[src/rtl/spi_pkg.sv]
// Shared definitions for the SPI responder: FSM state encoding and widths.
package spi_pkg;

  localparam int DATA_W_DEF = 32;
  localparam int BITS_W     = 6;

  typedef enum logic [1:0] {
    IDLE   = 2'd0,
    ACTIVE = 2'd1,
    DONE   = 2'd2
  } state_e;

endpackage

[src/rtl/spi_slave_control_if.sv]
// SPI pad signals plus the local word/status bus of the SPI responder.
interface spi_slave_control_if #(
  parameter int DATA_W = 32
) ();

  logic                       SPI_CLK;
  logic                       SPI_CS_N;
  logic                       SPI_MO;
  logic                       SPI_MI;
  logic [DATA_W-1:0]          slv_odata;
  logic [DATA_W-1:0]          slv_idata;
  logic [spi_pkg::BITS_W-1:0] slv_bits;
  logic                       slv_busy;
  logic                       slv_done;
  logic                       slv_ovf;

  modport slave (
    input  SPI_CLK, SPI_CS_N, SPI_MO, slv_odata,
    output SPI_MI, slv_idata, slv_bits, slv_busy, slv_done, slv_ovf
  );

  modport master (
    output SPI_CLK, SPI_CS_N, SPI_MO, slv_odata,
    input  SPI_MI, slv_idata, slv_bits, slv_busy, slv_done, slv_ovf
  );

endinterface

[src/rtl/spi_sync_edge.sv]
// Multi-flop synchroniser for one asynchronous SPI input, with one extra
// history flop so rising/falling edges of the synchronised level are visible.
module spi_sync_edge #(
  parameter int SYNC_STAGES = 2
) (
  input  logic clk,
  input  logic rst,
  input  logic d_i,
  output logic sync_o,
  output logic rise_o,
  output logic fall_o
);

  logic [SYNC_STAGES-1:0] sync_q;
  logic                   prev_q;

  // Shift the pad level through the synchroniser and remember the last synchronised level
  always_ff @(posedge clk) begin
    if (rst) begin
      sync_q <= {SYNC_STAGES{1'b0}};
      prev_q <= 1'b0;
    end else begin
      sync_q <= {sync_q[SYNC_STAGES-2:0], d_i};
      prev_q <= sync_q[SYNC_STAGES-1];
    end
  end

  assign sync_o = sync_q[SYNC_STAGES-1];
  assign rise_o = sync_q[SYNC_STAGES-1] & ~prev_q;
  assign fall_o = ~sync_q[SYNC_STAGES-1] & prev_q;

endmodule

[src/rtl/spi_slave_control.sv]
// SPI responder: samples SPI_MO on rising SPI_CLK into a right-aligned word,
// returns a word snapshotted at frame start on SPI_MI (changed on falling
// SPI_CLK), and reports frame completion with a one-cycle pulse.
module spi_slave_control
  import spi_pkg::*;
#(
  parameter int SYNC_STAGES = 2,
  parameter int DATA_W      = DATA_W_DEF
) (
  input logic               clk,
  input logic               rst,
  spi_slave_control_if.slave bus
);

  logic clk_sync_unused;
  logic sclk_rise;
  logic sclk_fall;
  logic cs_act;
  logic cs_rise_unused;
  logic cs_fall_unused;
  logic mo_sync;
  logic mo_rise_unused;
  logic mo_fall_unused;

  state_e              state_q, state_d;
  logic [DATA_W-1:0]   tx_q, tx_d;
  logic [DATA_W-1:0]   idata_q, idata_d;
  logic [BITS_W-1:0]   bits_q, bits_d;
  logic                mi_q, mi_d;
  logic                busy_q, busy_d;
  logic                done_q, done_d;
  logic                ovf_q, ovf_d;

  spi_sync_edge #(.SYNC_STAGES(SYNC_STAGES)) u_sync_clk (
    .clk    (clk),
    .rst    (rst),
    .d_i    (bus.SPI_CLK),
    .sync_o (clk_sync_unused),
    .rise_o (sclk_rise),
    .fall_o (sclk_fall)
  );

  // The select is inverted before synchronising so reset-to-zero flops mean "no frame"
  spi_sync_edge #(.SYNC_STAGES(SYNC_STAGES)) u_sync_cs (
    .clk    (clk),
    .rst    (rst),
    .d_i    (~bus.SPI_CS_N),
    .sync_o (cs_act),
    .rise_o (cs_rise_unused),
    .fall_o (cs_fall_unused)
  );

  spi_sync_edge #(.SYNC_STAGES(SYNC_STAGES)) u_sync_mo (
    .clk    (clk),
    .rst    (rst),
    .d_i    (bus.SPI_MO),
    .sync_o (mo_sync),
    .rise_o (mo_rise_unused),
    .fall_o (mo_fall_unused)
  );

  // State and output registers
  always_ff @(posedge clk) begin
    if (rst) begin
      state_q <= IDLE;
      tx_q    <= {DATA_W{1'b0}};
      idata_q <= {DATA_W{1'b0}};
      bits_q  <= {BITS_W{1'b0}};
      mi_q    <= 1'b0;
      busy_q  <= 1'b0;
      done_q  <= 1'b0;
      ovf_q   <= 1'b0;
    end else begin
      state_q <= state_d;
      tx_q    <= tx_d;
      idata_q <= idata_d;
      bits_q  <= bits_d;
      mi_q    <= mi_d;
      busy_q  <= busy_d;
      done_q  <= done_d;
      ovf_q   <= ovf_d;
    end
  end

  // Frame sequencing: start on select, shift on SCLK edges, close when select drops
  always_comb begin
    state_d = state_q;
    tx_d    = tx_q;
    idata_d = idata_q;
    bits_d  = bits_q;
    mi_d    = mi_q;
    busy_d  = busy_q;
    done_d  = 1'b0;
    ovf_d   = ovf_q;
    case (state_q)
      IDLE: begin
        mi_d   = 1'b0;
        busy_d = 1'b0;
        if (cs_act) begin
          state_d = ACTIVE;
          tx_d    = bus.slv_odata;
          mi_d    = bus.slv_odata[DATA_W-1];
          idata_d = {DATA_W{1'b0}};
          bits_d  = {BITS_W{1'b0}};
          ovf_d   = 1'b0;
          busy_d  = 1'b1;
        end else begin
          state_d = IDLE;
        end
      end
      ACTIVE: begin
        if (!cs_act) begin
          // Deselect wins over any SCLK edge seen in the same cycle
          state_d = DONE;
          done_d  = 1'b1;
          busy_d  = 1'b0;
          mi_d    = 1'b0;
        end else if (sclk_rise) begin
          if (bits_q < BITS_W'(DATA_W)) begin
            idata_d = {idata_q[DATA_W-2:0], mo_sync};
            bits_d  = bits_q + BITS_W'(1);
          end else begin
            ovf_d = 1'b1;
          end
        end else if (sclk_fall) begin
          if (bits_q == {BITS_W{1'b0}}) begin
            // A fall before any sampled bit carries no data
            mi_d = 1'b0;
          end else begin
            tx_d = {tx_q[DATA_W-2:0], 1'b0};
            mi_d = tx_q[DATA_W-2];
          end
        end else begin
          state_d = ACTIVE;
        end
      end
      DONE: begin
        state_d = IDLE;
        busy_d  = 1'b0;
        mi_d    = 1'b0;
      end
      default: begin
        state_d = IDLE;
        busy_d  = 1'b0;
        mi_d    = 1'b0;
      end
    endcase
  end

  assign bus.SPI_MI    = mi_q;
  assign bus.slv_idata = idata_q;
  assign bus.slv_bits  = bits_q;
  assign bus.slv_busy  = busy_q;
  assign bus.slv_done  = done_q;
  assign bus.slv_ovf   = ovf_q;

endmodule

[src/flat_wrapper.sv]
// flat-port wrapper written by rule: the top's interface ports become plain ports
module spi_slave_control_flat import spi_pkg::*;
#(
  parameter int SYNC_STAGES = 2,
  parameter int DATA_W      = DATA_W_DEF
)
  (clk, rst, bus_SPI_CLK, bus_SPI_CS_N, bus_SPI_MO, bus_slv_odata, bus_SPI_MI, bus_slv_idata, bus_slv_bits, bus_slv_busy, bus_slv_done, bus_slv_ovf);
  spi_slave_control_if #(.DATA_W(DATA_W)) bus_i ();
  input logic clk;
  input logic rst;
  input wire logic [$bits(bus_i.SPI_CLK)-1:0] bus_SPI_CLK;
  input wire logic [$bits(bus_i.SPI_CS_N)-1:0] bus_SPI_CS_N;
  input wire logic [$bits(bus_i.SPI_MO)-1:0] bus_SPI_MO;
  input wire logic [$bits(bus_i.slv_odata)-1:0] bus_slv_odata;
  output wire logic [$bits(bus_i.SPI_MI)-1:0] bus_SPI_MI;
  output wire logic [$bits(bus_i.slv_idata)-1:0] bus_slv_idata;
  output wire logic [$bits(bus_i.slv_bits)-1:0] bus_slv_bits;
  output wire logic [$bits(bus_i.slv_busy)-1:0] bus_slv_busy;
  output wire logic [$bits(bus_i.slv_done)-1:0] bus_slv_done;
  output wire logic [$bits(bus_i.slv_ovf)-1:0] bus_slv_ovf;
  assign bus_i.SPI_CLK = bus_SPI_CLK;
  assign bus_i.SPI_CS_N = bus_SPI_CS_N;
  assign bus_i.SPI_MO = bus_SPI_MO;
  assign bus_i.slv_odata = bus_slv_odata;
  assign bus_SPI_MI = bus_i.SPI_MI;
  assign bus_slv_idata = bus_i.slv_idata;
  assign bus_slv_bits = bus_i.slv_bits;
  assign bus_slv_busy = bus_i.slv_busy;
  assign bus_slv_done = bus_i.slv_done;
  assign bus_slv_ovf = bus_i.slv_ovf;
  spi_slave_control #(.SYNC_STAGES(SYNC_STAGES), .DATA_W(DATA_W)) u_core (.clk(clk), .rst(rst), .bus(bus_i));
endmodule
[config.mk]
export PLATFORM = ihp-sg13g2
export DESIGN_NAME = spi_slave_control_flat
export DESIGN_NICKNAME = d
export VERILOG_FILES = /design/src/rtl/spi_pkg.sv /design/src/rtl/spi_slave_control_if.sv /design/src/rtl/spi_sync_edge.sv /design/src/rtl/spi_slave_control.sv /design/src/flat_wrapper.sv
export SDC_FILE = /design/constraint.sdc
export NUM_CORES = 1
export LEC_CHECK = 0
export ABC_AREA = 1
export BUFFER_PORTS_ARGS = -buffer_cell sg13g2_buf_2
export CORE_AREA = 20 20 146 161
export CTS_CLUSTER_SIZE = 4
export DETAILED_ROUTE_END_ITERATION = 6
export DIE_AREA = 0 0 166 181
export PLACE_DENSITY = 0.83
export SLEW_MARGIN = 20
export SYNTH_ARGS = -nofsm -noshare
export SYNTH_HDL_FRONTEND = slang
export SYNTH_SLANG_ARGS = --single-unit
[constraint.sdc]
create_clock -name clk -period 0.9 [get_ports clk]
set_input_delay 0.27 -clock clk [delete_from_list [all_inputs] [get_ports clk]]
set_output_delay 0.27 -clock clk [all_outputs]
set_load 0.005 [all_outputs]
Word-level counts from Yosys, hierarchy flattened
Index checks and enable logic that the tools add are counted.
Cells by class
  $add $sub $neg: 1
  magnitude comparators: 1
  equality and inequality tests: 13
  mux-type cells: 36
  bitwise logic cells: 6
  reduce and logical (&&, ||, !) cells: 9
Operators with widths (number)
  2-to-1 mux 31 bit: 5
  2-to-1 mux 32 bit: 4
  one-hot mux 32 bit (2 select lines): 1
  one-hot mux 31 bit (2 select lines): 1
  2-to-1 mux 6 bit: 4
  2-to-1 mux 1 bit: 13
  inequality test 2 bit, second input constant: 6
  one-hot mux 6 bit (2 select lines): 1
  AND reduction 5 bit: 2
  adder 6 x 1 -> 6 bit, second input constant: 1
  logical NOT 6 bit: 1
  < comparator 6 bit, second input constant: 1
  2-to-1 mux 2 bit: 3
  inequality test 2 x 1 -> 1 bit, second input constant: 3
  inequality test 3 bit, second input constant: 2
  one-hot mux 1 bit (2 select lines): 3
  AND reduction 6 bit: 1
  NOT 1 bit: 4
  one-hot mux 2 bit (2 select lines): 1
  AND reduction 2 bit: 2
  inequality test 3 x 2 -> 1 bit, second input constant: 1
  AND 1 bit: 2
  equality test 2 x 1 -> 1 bit, second input constant: 1
  logical NOT 2 bit: 1
  2 further kinds: 2
Storage, ports and cells
  flip-flop bits (word level): 82
  input port bits: 37
  output and inout port bits: 42
  word-level logic and storage cells: 78

Longest topological paths before layout
Gate-level depths: netlist (run 1).
  depth in word-level cells: 6
  depth in mapped cells: 11
  mapped depth without buffers: 9

By module
Synthesis (run 1) repeated with hierarchy kept, for this count alone.
Second synthesis, totals
  cell total of the unflattened synthesis: 532
  area total of the unflattened synthesis: 7914.3 µm²
Modules (own cells, without submodules)
  spi_slave_control: instances 1, cells an instance 493, area an instance 7190.3 µm², sequential area each 3674.2 µm²
  spi_sync_edge: instances 3, cells an instance 13, area an instance 241.3 µm², sequential area each 147.0 µm²

Least setup slack after synthesis (run 1)
OpenSTA, ideal clock, no wires.
  path kind: reg-to-reg
  start point: register u_core.u_sync_cs.sync_q[1]
  end point: register u_core.idata_q[12], in the netlist u_core.bus.slv_idata[12]
  library setup time: 0.131 ns
  arrival: 0.771 ns
  required time: 0.769 ns
  path slack: -0.001 ns
  stages on the path, launching flop included: 10
  buffers on the path: 2
  period minus slack after synthesis: 0.901 ns
  path through: dfrbpq_1 -> inv_4 -> nor2_2 -> nand2_1 -> nor2b_2 -> buf_16 -> inv_16 -> buf_16 -> nor2_2 -> nor3_2
Between the ends
  cells in the longest elaborated chain, start to end: 2
  elaborated cells between the ends (all ways): 3
  those cells by class: eq/ne (2); reduce/logical (1)
RTL lines
  from (decl): line spi_sync_edge.sv:14  | logic [SYNC_STAGES-1:0] sync_q;
  from (signal assigned): line spi_sync_edge.sv:20  | sync_q <= {SYNC_STAGES{1'b0}};
  from (signal assigned): line spi_sync_edge.sv:23  | sync_q <= {sync_q[SYNC_STAGES-2:0], d_i};
  inequality test 2 bit (no source line)
  AND reduction 5 bit (no source line) (*)
  to (signal assigned): line spi_slave_control.sv:67  | idata_q <= {DATA_W{1'b0}};
  to (signal assigned): line spi_slave_control.sv:76  | idata_q <= idata_d;
  to (decl): line spi_slave_control.sv:27  | logic [DATA_W-1:0] idata_q, idata_d;
Every way passes the cells marked *; elsewhere a longest branch is shown, timed or not.
A chain may end at the register's enable or synchronous reset.

Final worst setup path (run 1)
  start point: register u_core.u_sync_clk.sync_q[1]
  end point: register u_core.bits_q[1], in the netlist u_core.bus.slv_bits[1]
Between the ends
  cells in the longest elaborated chain, start to end: 3
RTL lines
  from (decl): line spi_sync_edge.sv:14
  from (signal assigned): line spi_sync_edge.sv:20
  from (signal assigned): line spi_sync_edge.sv:23
  AND 1 bit: line spi_sync_edge.sv:29  | assign rise_o = sync_q[SYNC_STAGES-1] & ~prev_q;
  inequality test 2 x 1 -> 1 bit (no source line)
  AND reduction 5 bit (no source line)
  to (signal assigned): line spi_slave_control.sv:68  | bits_q <= {BITS_W{1'b0}};
  to (signal assigned): line spi_slave_control.sv:77  | bits_q <= bits_d;
  to (decl): line spi_slave_control.sv:28  | logic [BITS_W-1:0] bits_q, bits_d;
No other way between the ends.

==> results of run 1 <==
## power by group
part | total (mW) | switching [mW] | internal [mW]
clock | 2.45 | 1.06 | 1.39
sequential | 5.21 | 0.0577 | 5.15
combinational | 1.02 | 0.471 | 0.545
## Yosys cell counts
| master | instances | area share [%] |
|---|---|---|
| buf_8 | 6 | 1.6 |
| tiehi | 1 | 0.082 |
| nor2b_2 | 1 | 0.14 |
| inv_4 | 3 | 0.37 |
| inv_1 | 8 | 0.49 |
| buf_2 | 7 | 0.72 |
| nor2_1 | 44 | 3.6 |
| nand2_1 | 27 | 2.2 |
| buf_16 | 11 | 5.7 |
| o21ai_1 | 2 | 0.21 |
| nor2b_1 | 68 | 7.0 |
| a21oi_1 | 32 | 3.3 |
| a21oi_2 | 4 | 0.66 |
| inv_2 | 1 | 0.082 |
| dfrbpq_1 | 82 | 46 |
| nand2b_1 | 1 | 0.10 |
| buf_4 | 4 | 0.66 |
| nand2_2 | 57 | 7.0 |
| nand3_1 | 3 | 0.31 |
| buf_1 | 6 | 0.49 |
| nor2_2 | 102 | 13 |
| nor3_1 | 4 | 0.41 |
| nor3_2 | 34 | 6.3 |
| inv_16 | 1 | 0.39 |
## through the flow
| step | power [mW] | TNS, ns | worst slack [ns] |
|---|---|---|---|
| 4_1_cts | 8.61 | -6.65 | -0.120 |
| 6_report | 8.68 | -7.08 | -0.142 |
| 2_1_floorplan | 5.82 | 0 | 0.00283 |
| 3_3_place_gp | 6.04 | -4.29 | -0.0824 |
| 3_5_place_dp | 6.07 | -5.86 | -0.119 |
| 5_1_grt | 8.97 | -12.91 | -0.228 |
## registers in the layout (all words and copies together) (netlist names), 2 cells and up
| signal | count |
|---|---|
| u_core.bus.slv_idata | 32 |
| u_core.tx_q | 31 |
| u_core.bus.slv_bits | 6 |
| u_core.state_q | 2 |
| u_core.u_sync_clk.sync_q | 2 |
| u_core.u_sync_cs.sync_q | 2 |
| u_core.u_sync_mo.sync_q | 2 |
## cells by family after synthesis
logic type	count (synthesis)	share of synthesized area, %
simple gates	341	39.7
flops	82	45.6
buf+inv	47	10.5
compound gates	38	4.16
other cells	1	0.0823
## metal layers
layer | share of wire, % | GRT usage [%]
Metal3 | 37 | 10.7
Metal4 | 2.7 | 0.284
Metal5 | 0 | 0
Metal2 | 60 | 21.2
## area by class of cell
class,instances,area share [%]
sequential,82,33.6
inverter,13,0.982
clock buffer,17,3.21
timing repair buffer,230,24.3
clock inverter,14,0.625
tie,82,4.88
multi-input combinational,379,32.4
## path summary, 6_finish.rpt
| kind | from | to | slack (ns) | depth (start not counted) |
|---|---|---|---|---|
| max | u_core.u_sync_clk.sync_q[1] | u_core.bus.slv_bits[1] | -0.14 | 7 |
| min | bus_SPI_CLK | u_core.u_sync_clk.sync_q[0] | 0.08 | 2 |
| max reg2reg | u_core.u_sync_clk.sync_q[1] | u_core.bus.slv_bits[1] | -0.14 | 7 |
| min reg2reg | u_core.u_sync_cs.sync_q[0] | u_core.u_sync_cs.sync_q[1] | 0.26 | 1 |
## timing repair
item,4_1_cts,5_1_grt
pin swaps,21,27
setup buffers,34,29
endpoints found under the setup margin,109,113
endpoints found under the hold margin,0,1
hold buffers,0,1
gates resized for setup,77,38
## critical path, delay by kind of cell, from the launching register on
kind / cells / cell delay [ns]
AND/OR/NAND/NOR: 3 / 0.37
AO/OA/AOI/OAI: 1 / 0.11
buffers and inverters: 3 / 0.23
flip-flops: 1 / 0.20
==> metrics.txt, run 1 <==
Die X=166 um; final setup vio count=76; HPWL after DPL=12000 um; antenna-violating nets left=0; Leakage Power=425 nW; CP max stage cell=nor2b_2; Detailed Routing Iterations Pass 1=4; TritonCTS Sinks=a little over 80; RSZ-0062 raised after global routing=yes; Yosys reg bits=between 80 and 90; CP max FO=4; DRC=0; most frequent cells in the layout=111 x nor2_2, 89 x buf_1, 83 x buf_2; core area=0.0171 sq mm; Longest Clk Path Bufs=2; HP Class=in2reg; Hold Vio Cnt, Final=0; DR WL Metal4=484 um; Largest stage delay, worst path=0.21 ns; vias in the first global route=4193; first-pass GRT wire length=26600 um; WL Metal3=6650 um; Placed Cells incl. Taps=722; crit path capture type=register; Maximum Capacitance Violations=0; drt initial violations=169; fin crit share=116%; Final Non-Filler Cells=around 820; Final Critical Period=1.04 ns; largest net degree at the start of global routing=17; area of the multi-input gates=0.00395 sq mm; PD cells=711 mW/mm^2; setup ws final=-0.142 ns; Slew @ Worst Pin=0.249 ns; f_max=0.959 GHz; Final Max Slew Viols=0; WL Metal2=10700 um; CP Data Arrival Time=1.25 ns; synthesis warning total=1; clock root cell=buf_4; share of cells above drive strength 1=52.3%; row count=36; Mean Syn Cell Area=17.3 sq um; via count=4047; # Taps=0; CTS tree=done; critical path startpoint category=register; post-layout util=71.3%; failing checks=fanout limit, setup timing; clock latency on the worst-skew pair=0.35 ns; worst-path cell chain=inv_4 > o21ai_1 > nor2b_2 > buf_8 > buf_8 > nor2_2 > nor3_2; Crit Path Class=reg2reg; diode count=0; max-fanout violation count=1; die span in y=around 180 um; Area growth syn-to-layout=38.4%; number of antenna violations at the first check in global routing=0; Unique masters post-synth=24; Routed WL per cell=21.8 um; Placer Congestion=0.526; placed standard-cell area=0.0105 sq mm; Design Area, Final=between 0.01 and 0.015 sq mm; filler instances=between 700 and 800; synthesized area=0.00882 sq mm; Worst path most repeated cell=buf_8; Num CTS Buffers=17; GRT overflow=0; Hold WS=0.0780 ns; Worst Skew=0.00635 ns; outcome=finished with violations; part of the Yosys area used for sequential elements=45.6%; clk slew on worst S/H paths=0.04 ns; DIE AREA=0.0300 sq mm; Final nets=approximately 840; Peak VDD IR=between 0.01 and 0.015 V; Slew headroom=90.1%; commonest non-fill, non-tap cell in the layout=nor2_2; Critical Path RT=1.11 ns; Ports=79; Mapped Cells=roughly 510; vias per inst=4.95; FF+latch area=0.00410 sq mm; IO Port Bufs=just under 80; Global Route Usage Sum=7.71%; Initial Utilization=51.5%; WL final=17800 um; H-tree levels=4
(Power assumes the default switching activity.)
==> run 2, diff against run 1 <==
--- a/config.mk
+++ b/config.mk
@@ -5,13 +5,13 @@
 export SDC_FILE = /design/constraint.sdc
 export NUM_CORES = 1
 export LEC_CHECK = 0
-export ABC_AREA = 1
+export ABC_AREA = 0
 export BUFFER_PORTS_ARGS = -buffer_cell sg13g2_buf_2
-export CORE_AREA = 20 20 146 161
+export CORE_AREA = 20 20 132 147
 export CTS_CLUSTER_SIZE = 4
 export DETAILED_ROUTE_END_ITERATION = 6
-export DIE_AREA = 0 0 166 181
-export PLACE_DENSITY = 0.83
+export DIE_AREA = 0 0 152 167
+export PLACE_DENSITY = 0.93
 export SLEW_MARGIN = 20
 export SYNTH_ARGS = -nofsm -noshare
 export SYNTH_HDL_FRONTEND = slang
==> constraint.sdc (replaced) <==
create_clock -name clk -period 1.2 [get_ports clk]
set_input_delay 0.36 -clock clk [delete_from_list [all_inputs] [get_ports clk]]
set_output_delay 0.36 -clock clk [all_outputs]
set_load 0.005 [all_outputs]
==> metrics.txt, run 2 <==
HP Start=bus_SPI_CS_N (was bus_SPI_CLK); HP Class=in2reg (unchanged); Final Critical Period=1.15 ns (was 1.04 ns); crit path capture type=register (unchanged); GRT overflow=0 (unchanged); first-pass GRT wire length=25200 um (was 26600 um); Final nets=665 (was 842); Hold EP=u_core.u_sync_cs.sync_q[0] (was u_core.u_sync_clk.sync_q[0]); ranking of synthesized cells by area=dfrbpq_1 48%, nor3_2 12%, mux2_1 7.8%, a21oi_1 6.9%, buf_8 4.5% (was dfrbpq_1 46%, nor2_2 13%, nand2_2 7.0%, nor2b_1 7.0%, nor3_2 6.3%); Peak VDD IR=0.00710 V (was 0.0111 V); total power=5.98 mW (was 8.68 mW); DR WL Metal4=863 um (was 484 um); Num CTS Buffers=17 (unchanged); Slew @ Worst Pin=0.293 ns (was 0.249 ns); Final Max Slew Viols=0 (unchanged); cell with the most instances after synthesis=dfrbpq_1 (was nor2_2); max-fanout violation count=1 (unchanged); worst setup path startpoint=u_core.u_sync_clk.sync_q[1] (unchanged); Crit Path Class=reg2reg (unchanged); RSZ-0062 raised after global routing=no (was yes); vias in the first global route=3801 (was 4193); WL Metal2=9070 um (was 10700 um); Sequential Power Share=63.5% (was 60.0%); CTS tree=done (unchanged); clk slew on worst S/H paths=0.04 ns (about the same); Maximum Capacitance Violations=0 (unchanged); sw frac=16.7% (was 18.3%); top post-synthesis cells by count=82 x dfrbpq_1, 64 x a21oi_1, 60 x nor3_2 (was 102 x nor2_2, 82 x dfrbpq_1, 68 x nor2b_1); IO Port Bufs=78 (unchanged); share of cells above drive strength 1=31.1% (was 52.3%); critical path startpoint category=register (unchanged); part of the Yosys area used for sequential elements=47.8% (was 45.6%); synthesis warning total=1 (unchanged); R2R Setup Slk=0.05 ns (was -0.14 ns); Detailed Routing Iterations Pass 1=4 (unchanged); commonest non-fill, non-tap cell in the layout=buf_2 (was nor2_2); Routed WL per cell=25.8 um (was 21.8 um); WL final=16500 um (was 17800 um); vias per inst=6.17 (was 4.95); Leakage Power=298 nW (was 425 nW); clock root cell=buf_4 (unchanged); Placer Congestion=0.526 (about the same); diode count=0 (unchanged); main flop type after synthesis=dfrbpq_1 (unchanged); DIE AREA=0.0254 sq mm (was 0.0300 sq mm); Worst Hold Depth=2 (unchanged); reg2reg path depth=5 (was 7); number of antenna violations at the first check in global routing=0 (unchanged); HPWL after DPL=12200 um (was 12000 um); Slew headroom=88.3% (was 90.1%); Longest Clk Path Bufs=2 (unchanged); WL Metal3=6580 um (was 6650 um); f_max=0.868 GHz (was 0.959 GHz); CP max FO=7 (was 4); Die X=152 um (was 166 um); Critical Path RT=1.42 ns (was 1.11 ns); drt initial violations=351 (was 169); largest net degree at the start of global routing=17 (unchanged); core area=0.0135 sq mm (was 0.0171 sq mm); Mean Syn Cell Area=20.0 sq um (was 17.3 sq um); Worst Skew=0.00492 ns (was 0.00635 ns); Hold Vio Cnt, Final=0 (unchanged); max reg flops=32 (unchanged); via count=3948 (was 4047); Unique masters post-synth=30 (was 24); Combinational Power Share=6.6% (was 11.7%); fin crit share=96.1% (was 116%); clock power share=29.9% (was 28.3%); TritonCTS Sinks=82 (unchanged); PD cells=594 mW/mm^2 (was 711 mW/mm^2); synthesized area=0.00840 sq mm (was 0.00882 sq mm); die span in y=167 um (was 181 um); clock latency on the worst-skew pair=0.34 ns (was 0.35 ns); Mapped Cells=419 (was 509); top cell type's share of synthesized area=47.8% (was 45.6%); Area growth syn-to-layout=19.9% (was 38.4%); Psw=1.00 mW (was 1.59 mW); setup tns final=0 ns (was -7.08 ns); # Taps=0 (unchanged); Initial Utilization=62.1% (was 51.5%); most frequent cells in the layout=98 x buf_2, 82 x tiehi, 81 x dfrbpq_1 (was 111 x nor2_2, 89 x buf_1, 83 x buf_2); failing checks=fanout limit (was fanout limit, setup timing); Yosys reg bits=82 (unchanged); H-tree levels=4 (unchanged); row count=32 (was 36); Int Pwr=4.98 mW (was 7.09 mW); final setup vio count=0 (was 76); DRC=0 (unchanged); antenna-violating nets left=0 (unchanged); outcome=finished with violations (unchanged); Ports=79 (unchanged); worst r2r src=u_core.u_sync_clk.sync_q[1] (unchanged); Synth area leader=dfrbpq_1 (unchanged); CP Data Arrival Time=1.37 ns (was 1.25 ns); Global Route Usage Sum=8.64% (was 7.71%); worst r2r dst=u_core.tx_q[21] (was u_core.bus.slv_bits[1])
## run 2: area by class of cell
class                      instances  area, sq um
multi-input combinational        285         3460
fill                             495         3460
clock buffer                      17          392
timing repair buffer             156         1510
inverter                           4         21.8
clock inverter                    14         76.2
tie                               82          595
sequential                        82         4020
## run 2: critical path, stage by stage (launching register included)
cell,delay (ns)
dfrbpq_1,0.19
nand2b_1,0.18
a21o_1,0.32
buf_2,0.17
nor3_2,0.13
nor3_2,0.05
## run 2: cells by family (layout without fill, tap and decap cells)
family | Yosys count | count (layout) | share of synthesized area, %
simple gates | 147 | 147 | 22.0
flops | 82 | 82 | 47.8
mux | 36 | 36 | 7.78
other cells | 1 | 82 | 0.0864
compound gates | 102 | 102 | 11.3
buf+inv | 51 | 191 | 11.0
## run 2: how the worst max path moves through the flow
stage	to	slack (ns)
floorplan	u_core.tx_q[10]	0.16
global placement	u_core.bus.slv_idata[1]	0.08
detailed placement	u_core.bus.slv_idata[1]	0.04
CTS	u_core.tx_q[2]	0.03
global route	bus_slv_bits[0]	0.001
finish	u_core.tx_q[21]	0.05
## run 2: repair_timing
item	4_1_cts	5_1_grt
resized for setup	1	9
hold buffers	0	0
endpoints found under the setup margin	1	44
setup buffers	0	4
## run 2: power groups by stage
stage	logic [mW]	clock network (mW)	registers, mW
6_report	0.395	1.79	3.80
5_1_grt	0.427	1.91	3.80
4_1_cts	0.376	1.81	3.79
3_5_place_dp	0.372	0	3.83
3_3_place_gp	0.357	0	3.83
2_1_floorplan	0.304	0	3.83
## run 2: per-stage QoR
step	util [%]	setup slack [ns]	instance area, sq um	cells	hold WS [ns]
6_report	74.4	0.0473	10100	640	0.132
5_1_grt	74.4	0.00111	10100	640	0.0990
4_1_cts	73.9	0.0272	10000	636	0.118
3_5_place_dp	70.5	0.0439	9530	605	0.248
3_3_place_gp	70.5	0.0775	9530	605	0.250
2_1_floorplan	-	0.156	8990	500	0.246
## run 2: per-layer routing
layer,GRT usage [%],up-vias,share of wire (%)
Metal1,-,1936,-
Metal2,23.3,1843,55
Metal3,12.0,167,40
Metal4,0.809,2,5.2
Metal5,0,-,0.11
==> run 3, diff against run 2 <==
--- a/config.mk
+++ b/config.mk
@@ -5,13 +5,12 @@
 export SDC_FILE = /design/constraint.sdc
 export NUM_CORES = 1
 export LEC_CHECK = 0
-export ABC_AREA = 0
 export BUFFER_PORTS_ARGS = -buffer_cell sg13g2_buf_2
-export CORE_AREA = 20 20 132 147
+export CORE_AREA = 20 20 137 152
 export CTS_CLUSTER_SIZE = 4
 export DETAILED_ROUTE_END_ITERATION = 6
-export DIE_AREA = 0 0 152 167
-export PLACE_DENSITY = 0.93
+export DIE_AREA = 0 0 157 172
+export PLACE_DENSITY = 0.86
 export SLEW_MARGIN = 20
 export SYNTH_ARGS = -nofsm -noshare
 export SYNTH_HDL_FRONTEND = slang
==> constraint.sdc (replaced) <==
create_clock -name clk -period 1.1 [get_ports clk]
set_input_delay 0.33 -clock clk [delete_from_list [all_inputs] [get_ports clk]]
set_output_delay 0.33 -clock clk [all_outputs]
set_load 0.005 [all_outputs]
==> metrics.txt, run 3 (synthesis gave the netlist of run 2 again) <==
die span in y=172 um (was 167 um); total power=6.52 mW (was 5.98 mW); Die X=157 um (was 152 um); drt initial violations=226 (was 351); Leakage Power=358 nW (was 298 nW); reg2reg path depth=6 (was 5); Ports=79 (unchanged); Slew headroom=90.1% (was 88.3%); R2R Setup Slk=0.04 ns (was 0.05 ns); max reg flops=32 (unchanged); Area growth syn-to-layout=24.2% (was 19.9%); diode count=0 (unchanged); Initial Utilization=56.0% (was 62.1%); clock root cell=buf_4 (unchanged); Worst path depth=2 (was 5); share of cells above drive strength 1=33.4% (was 31.1%); commonest non-fill, non-tap cell in the layout=buf_2 (unchanged); Hold Vio Cnt, Final=0 (unchanged); Crit Path Class=reg2out (was reg2reg); Placer Congestion=0.497 (was 0.526); Largest stage delay, worst path=0.22 ns (was 0.32 ns); most frequent cells in the layout=97 x buf_2, 82 x tiehi, 79 x dfrbpq_1 (was 98 x buf_2, 82 x tiehi, 81 x dfrbpq_1); Critical path buffers and inverters=2 (was 1); CP endpoint=bus_slv_bits[1] (was u_core.tx_q[21]); worst r2r src=u_core.bus.slv_bits[0] (was u_core.u_sync_clk.sync_q[1]); Critical Path RT=0.77 ns (was 1.42 ns); f_max=0.938 GHz; GRT overflow=0 (unchanged); vias per inst=5.82 (was 6.17); H-tree levels=4 (unchanged); outcome=finished with violations (unchanged); Global Route Usage Sum=7.89% (was 8.64%); number of antenna violations at the first check in global routing=0 (unchanged); max-fanout violation count=1 (unchanged); HP Class=in2reg (unchanged); Final nets=684 (was 665); DRC=0 (unchanged); fin crit share=97.0%; Longest Clk Path Bufs=2 (unchanged); IO Port Bufs=78 (unchanged); final setup vio count=0 (unchanged); WL final=15800 um (was 16500 um); CP Data Arrival Time=0.74 ns (was 1.37 ns); RSZ-0062 raised after global routing=yes (was no); CTS Hold Bufs=0 (unchanged); Worst Hold Depth=2 (unchanged); Slew @ Worst Pin=0.248 ns (was 0.293 ns); # Taps=0 (unchanged); CP max stage cell=dfrbpq_1 (was a21o_1); Crit path max-delay family=flip-flops (was simple AND/OR/NAND/NOR gates); DIE AREA=0.0270 sq mm (was 0.0254 sq mm); failing checks=fanout limit (unchanged); row count=34 (was 32); largest net degree at the start of global routing=17 (unchanged); setup tns final=0 ns (unchanged); Final Max Slew Viols=0 (unchanged); TritonCTS Sinks=82 (unchanged); critical path startpoint category=register (unchanged); HPWL after DPL=11800 um (was 12200 um); core area=0.0150 sq mm (was 0.0135 sq mm); Final Critical Period=1.07 ns; antenna-violating nets left=0 (unchanged); Routed WL per cell=23.9 um (was 25.8 um); CTS tree=done (unchanged); via count=3834 (was 3948); Peak VDD IR=0.00546 V (was 0.00710 V); clock latency on the worst-skew pair=0.34 ns (about the same); first-pass GRT wire length=24200 um (was 25200 um); crit path capture type=output port (was register); Num CTS Buffers=17 (unchanged); Detailed Routing Iterations Pass 1=4 (unchanged); worst setup path startpoint=u_core.bus.slv_bits[1] (was u_core.u_sync_clk.sync_q[1]); vias in the first global route=3748 (was 3801); filler instances=675 (was 495); Worst Skew=0.00931 ns (was 0.00492 ns); worst r2r dst=u_core.tx_q[11] (was u_core.tx_q[21]); worst-path cell chain=buf_8 > buf_2 (was nand2b_1 > a21o_1 > buf_2 > nor3_2 > nor3_2); CP max FO=6 (was 7); Maximum Capacitance Violations=0 (unchanged); clk slew on worst S/H paths=0.04 ns (about the same); PD cells=625 mW/mm^2 (was 594 mW/mm^2)
==> run 3: worst min-delay path by stage <==
stage | start | slack [ns] | to
global placement | u_core.u_sync_mo.sync_q[0] | 0.25 | u_core.u_sync_mo.sync_q[1]
CTS | bus_SPI_CS_N | 0.09 | u_core.u_sync_cs.sync_q[0]
finish | bus_SPI_CS_N | 0.1 | u_core.u_sync_cs.sync_q[0]
detailed placement | u_core.u_sync_mo.sync_q[0] | 0.25 | u_core.u_sync_mo.sync_q[1]
global route | bus_SPI_CS_N | 0.08 | u_core.u_sync_cs.sync_q[0]
floorplan | u_core.u_sync_clk.sync_q[0] | 0.25 | u_core.u_sync_clk.sync_q[1]
==> run 3: per-layer routing <==
metal	vias to the layer above	track usage (%)	wire, um
Metal4	0	0.0344	419
Metal1	1972	-	-
Metal3	96	11.2	6300
Metal2	1766	21.6	9040
Metal5	-	0	0
==> run 3: through the flow <==
step | setup WS, ns | hold WS [ns] | utilization, % | std cells | instance area (sq um)
global placement | 0.0354 | 0.251 | 64.6 | 610 | 9690
CTS | 0.00629 | 0.0900 | 67.8 | 641 | 10200
floorplan | 0.0860 | 0.246 | - | 500 | 8990
detailed placement | 0.0132 | 0.253 | 64.6 | 610 | 9690
global route | -0.0173 | 0.0754 | 69.6 | 659 | 10400
finish | 0.0334 | 0.0990 | 69.6 | 659 | 10400
==> run 3: cell type report <==
class	instances	area [sq um]	area share, %
Timing Repair Buffer	175	1860	17.8
Clock inverter	14	76.2	0.730
Clock buffer	17	392	3.76
Tie cell	82	595	5.70
Inverter	4	21.8	0.209
Multi-Input combinational cell	285	3470	33.2
Sequential cell	82	4020	38.5
==> run 3: worst register-to-register path, stage delays in order, from the launching register on <==
cell and delay [ns]:
dfrbpq_1 0.20, nor4_2 0.20, nand3_1 0.11, buf_4 0.12, buf_2 0.12, a21oi_1 0.13, nor3_2 0.06
==> run 3: timing repair <==
action	4_1_cts	5_1_grt
pin swaps	0	6
gates resized for setup	5	27
endpoints found under the setup margin	6	63
setup buffers	0	19
hold endpoints to repair	0	0
==> run 3: power breakdown <==
group | switching (mW) | total [mW] | internal, mW
Combinational | 0.243 | 0.450 | 0.207
Sequential | 0.0247 | 4.14 | 4.12
Clock | 0.795 | 1.93 | 1.14
Total | 1.06 | 6.52 | 5.46
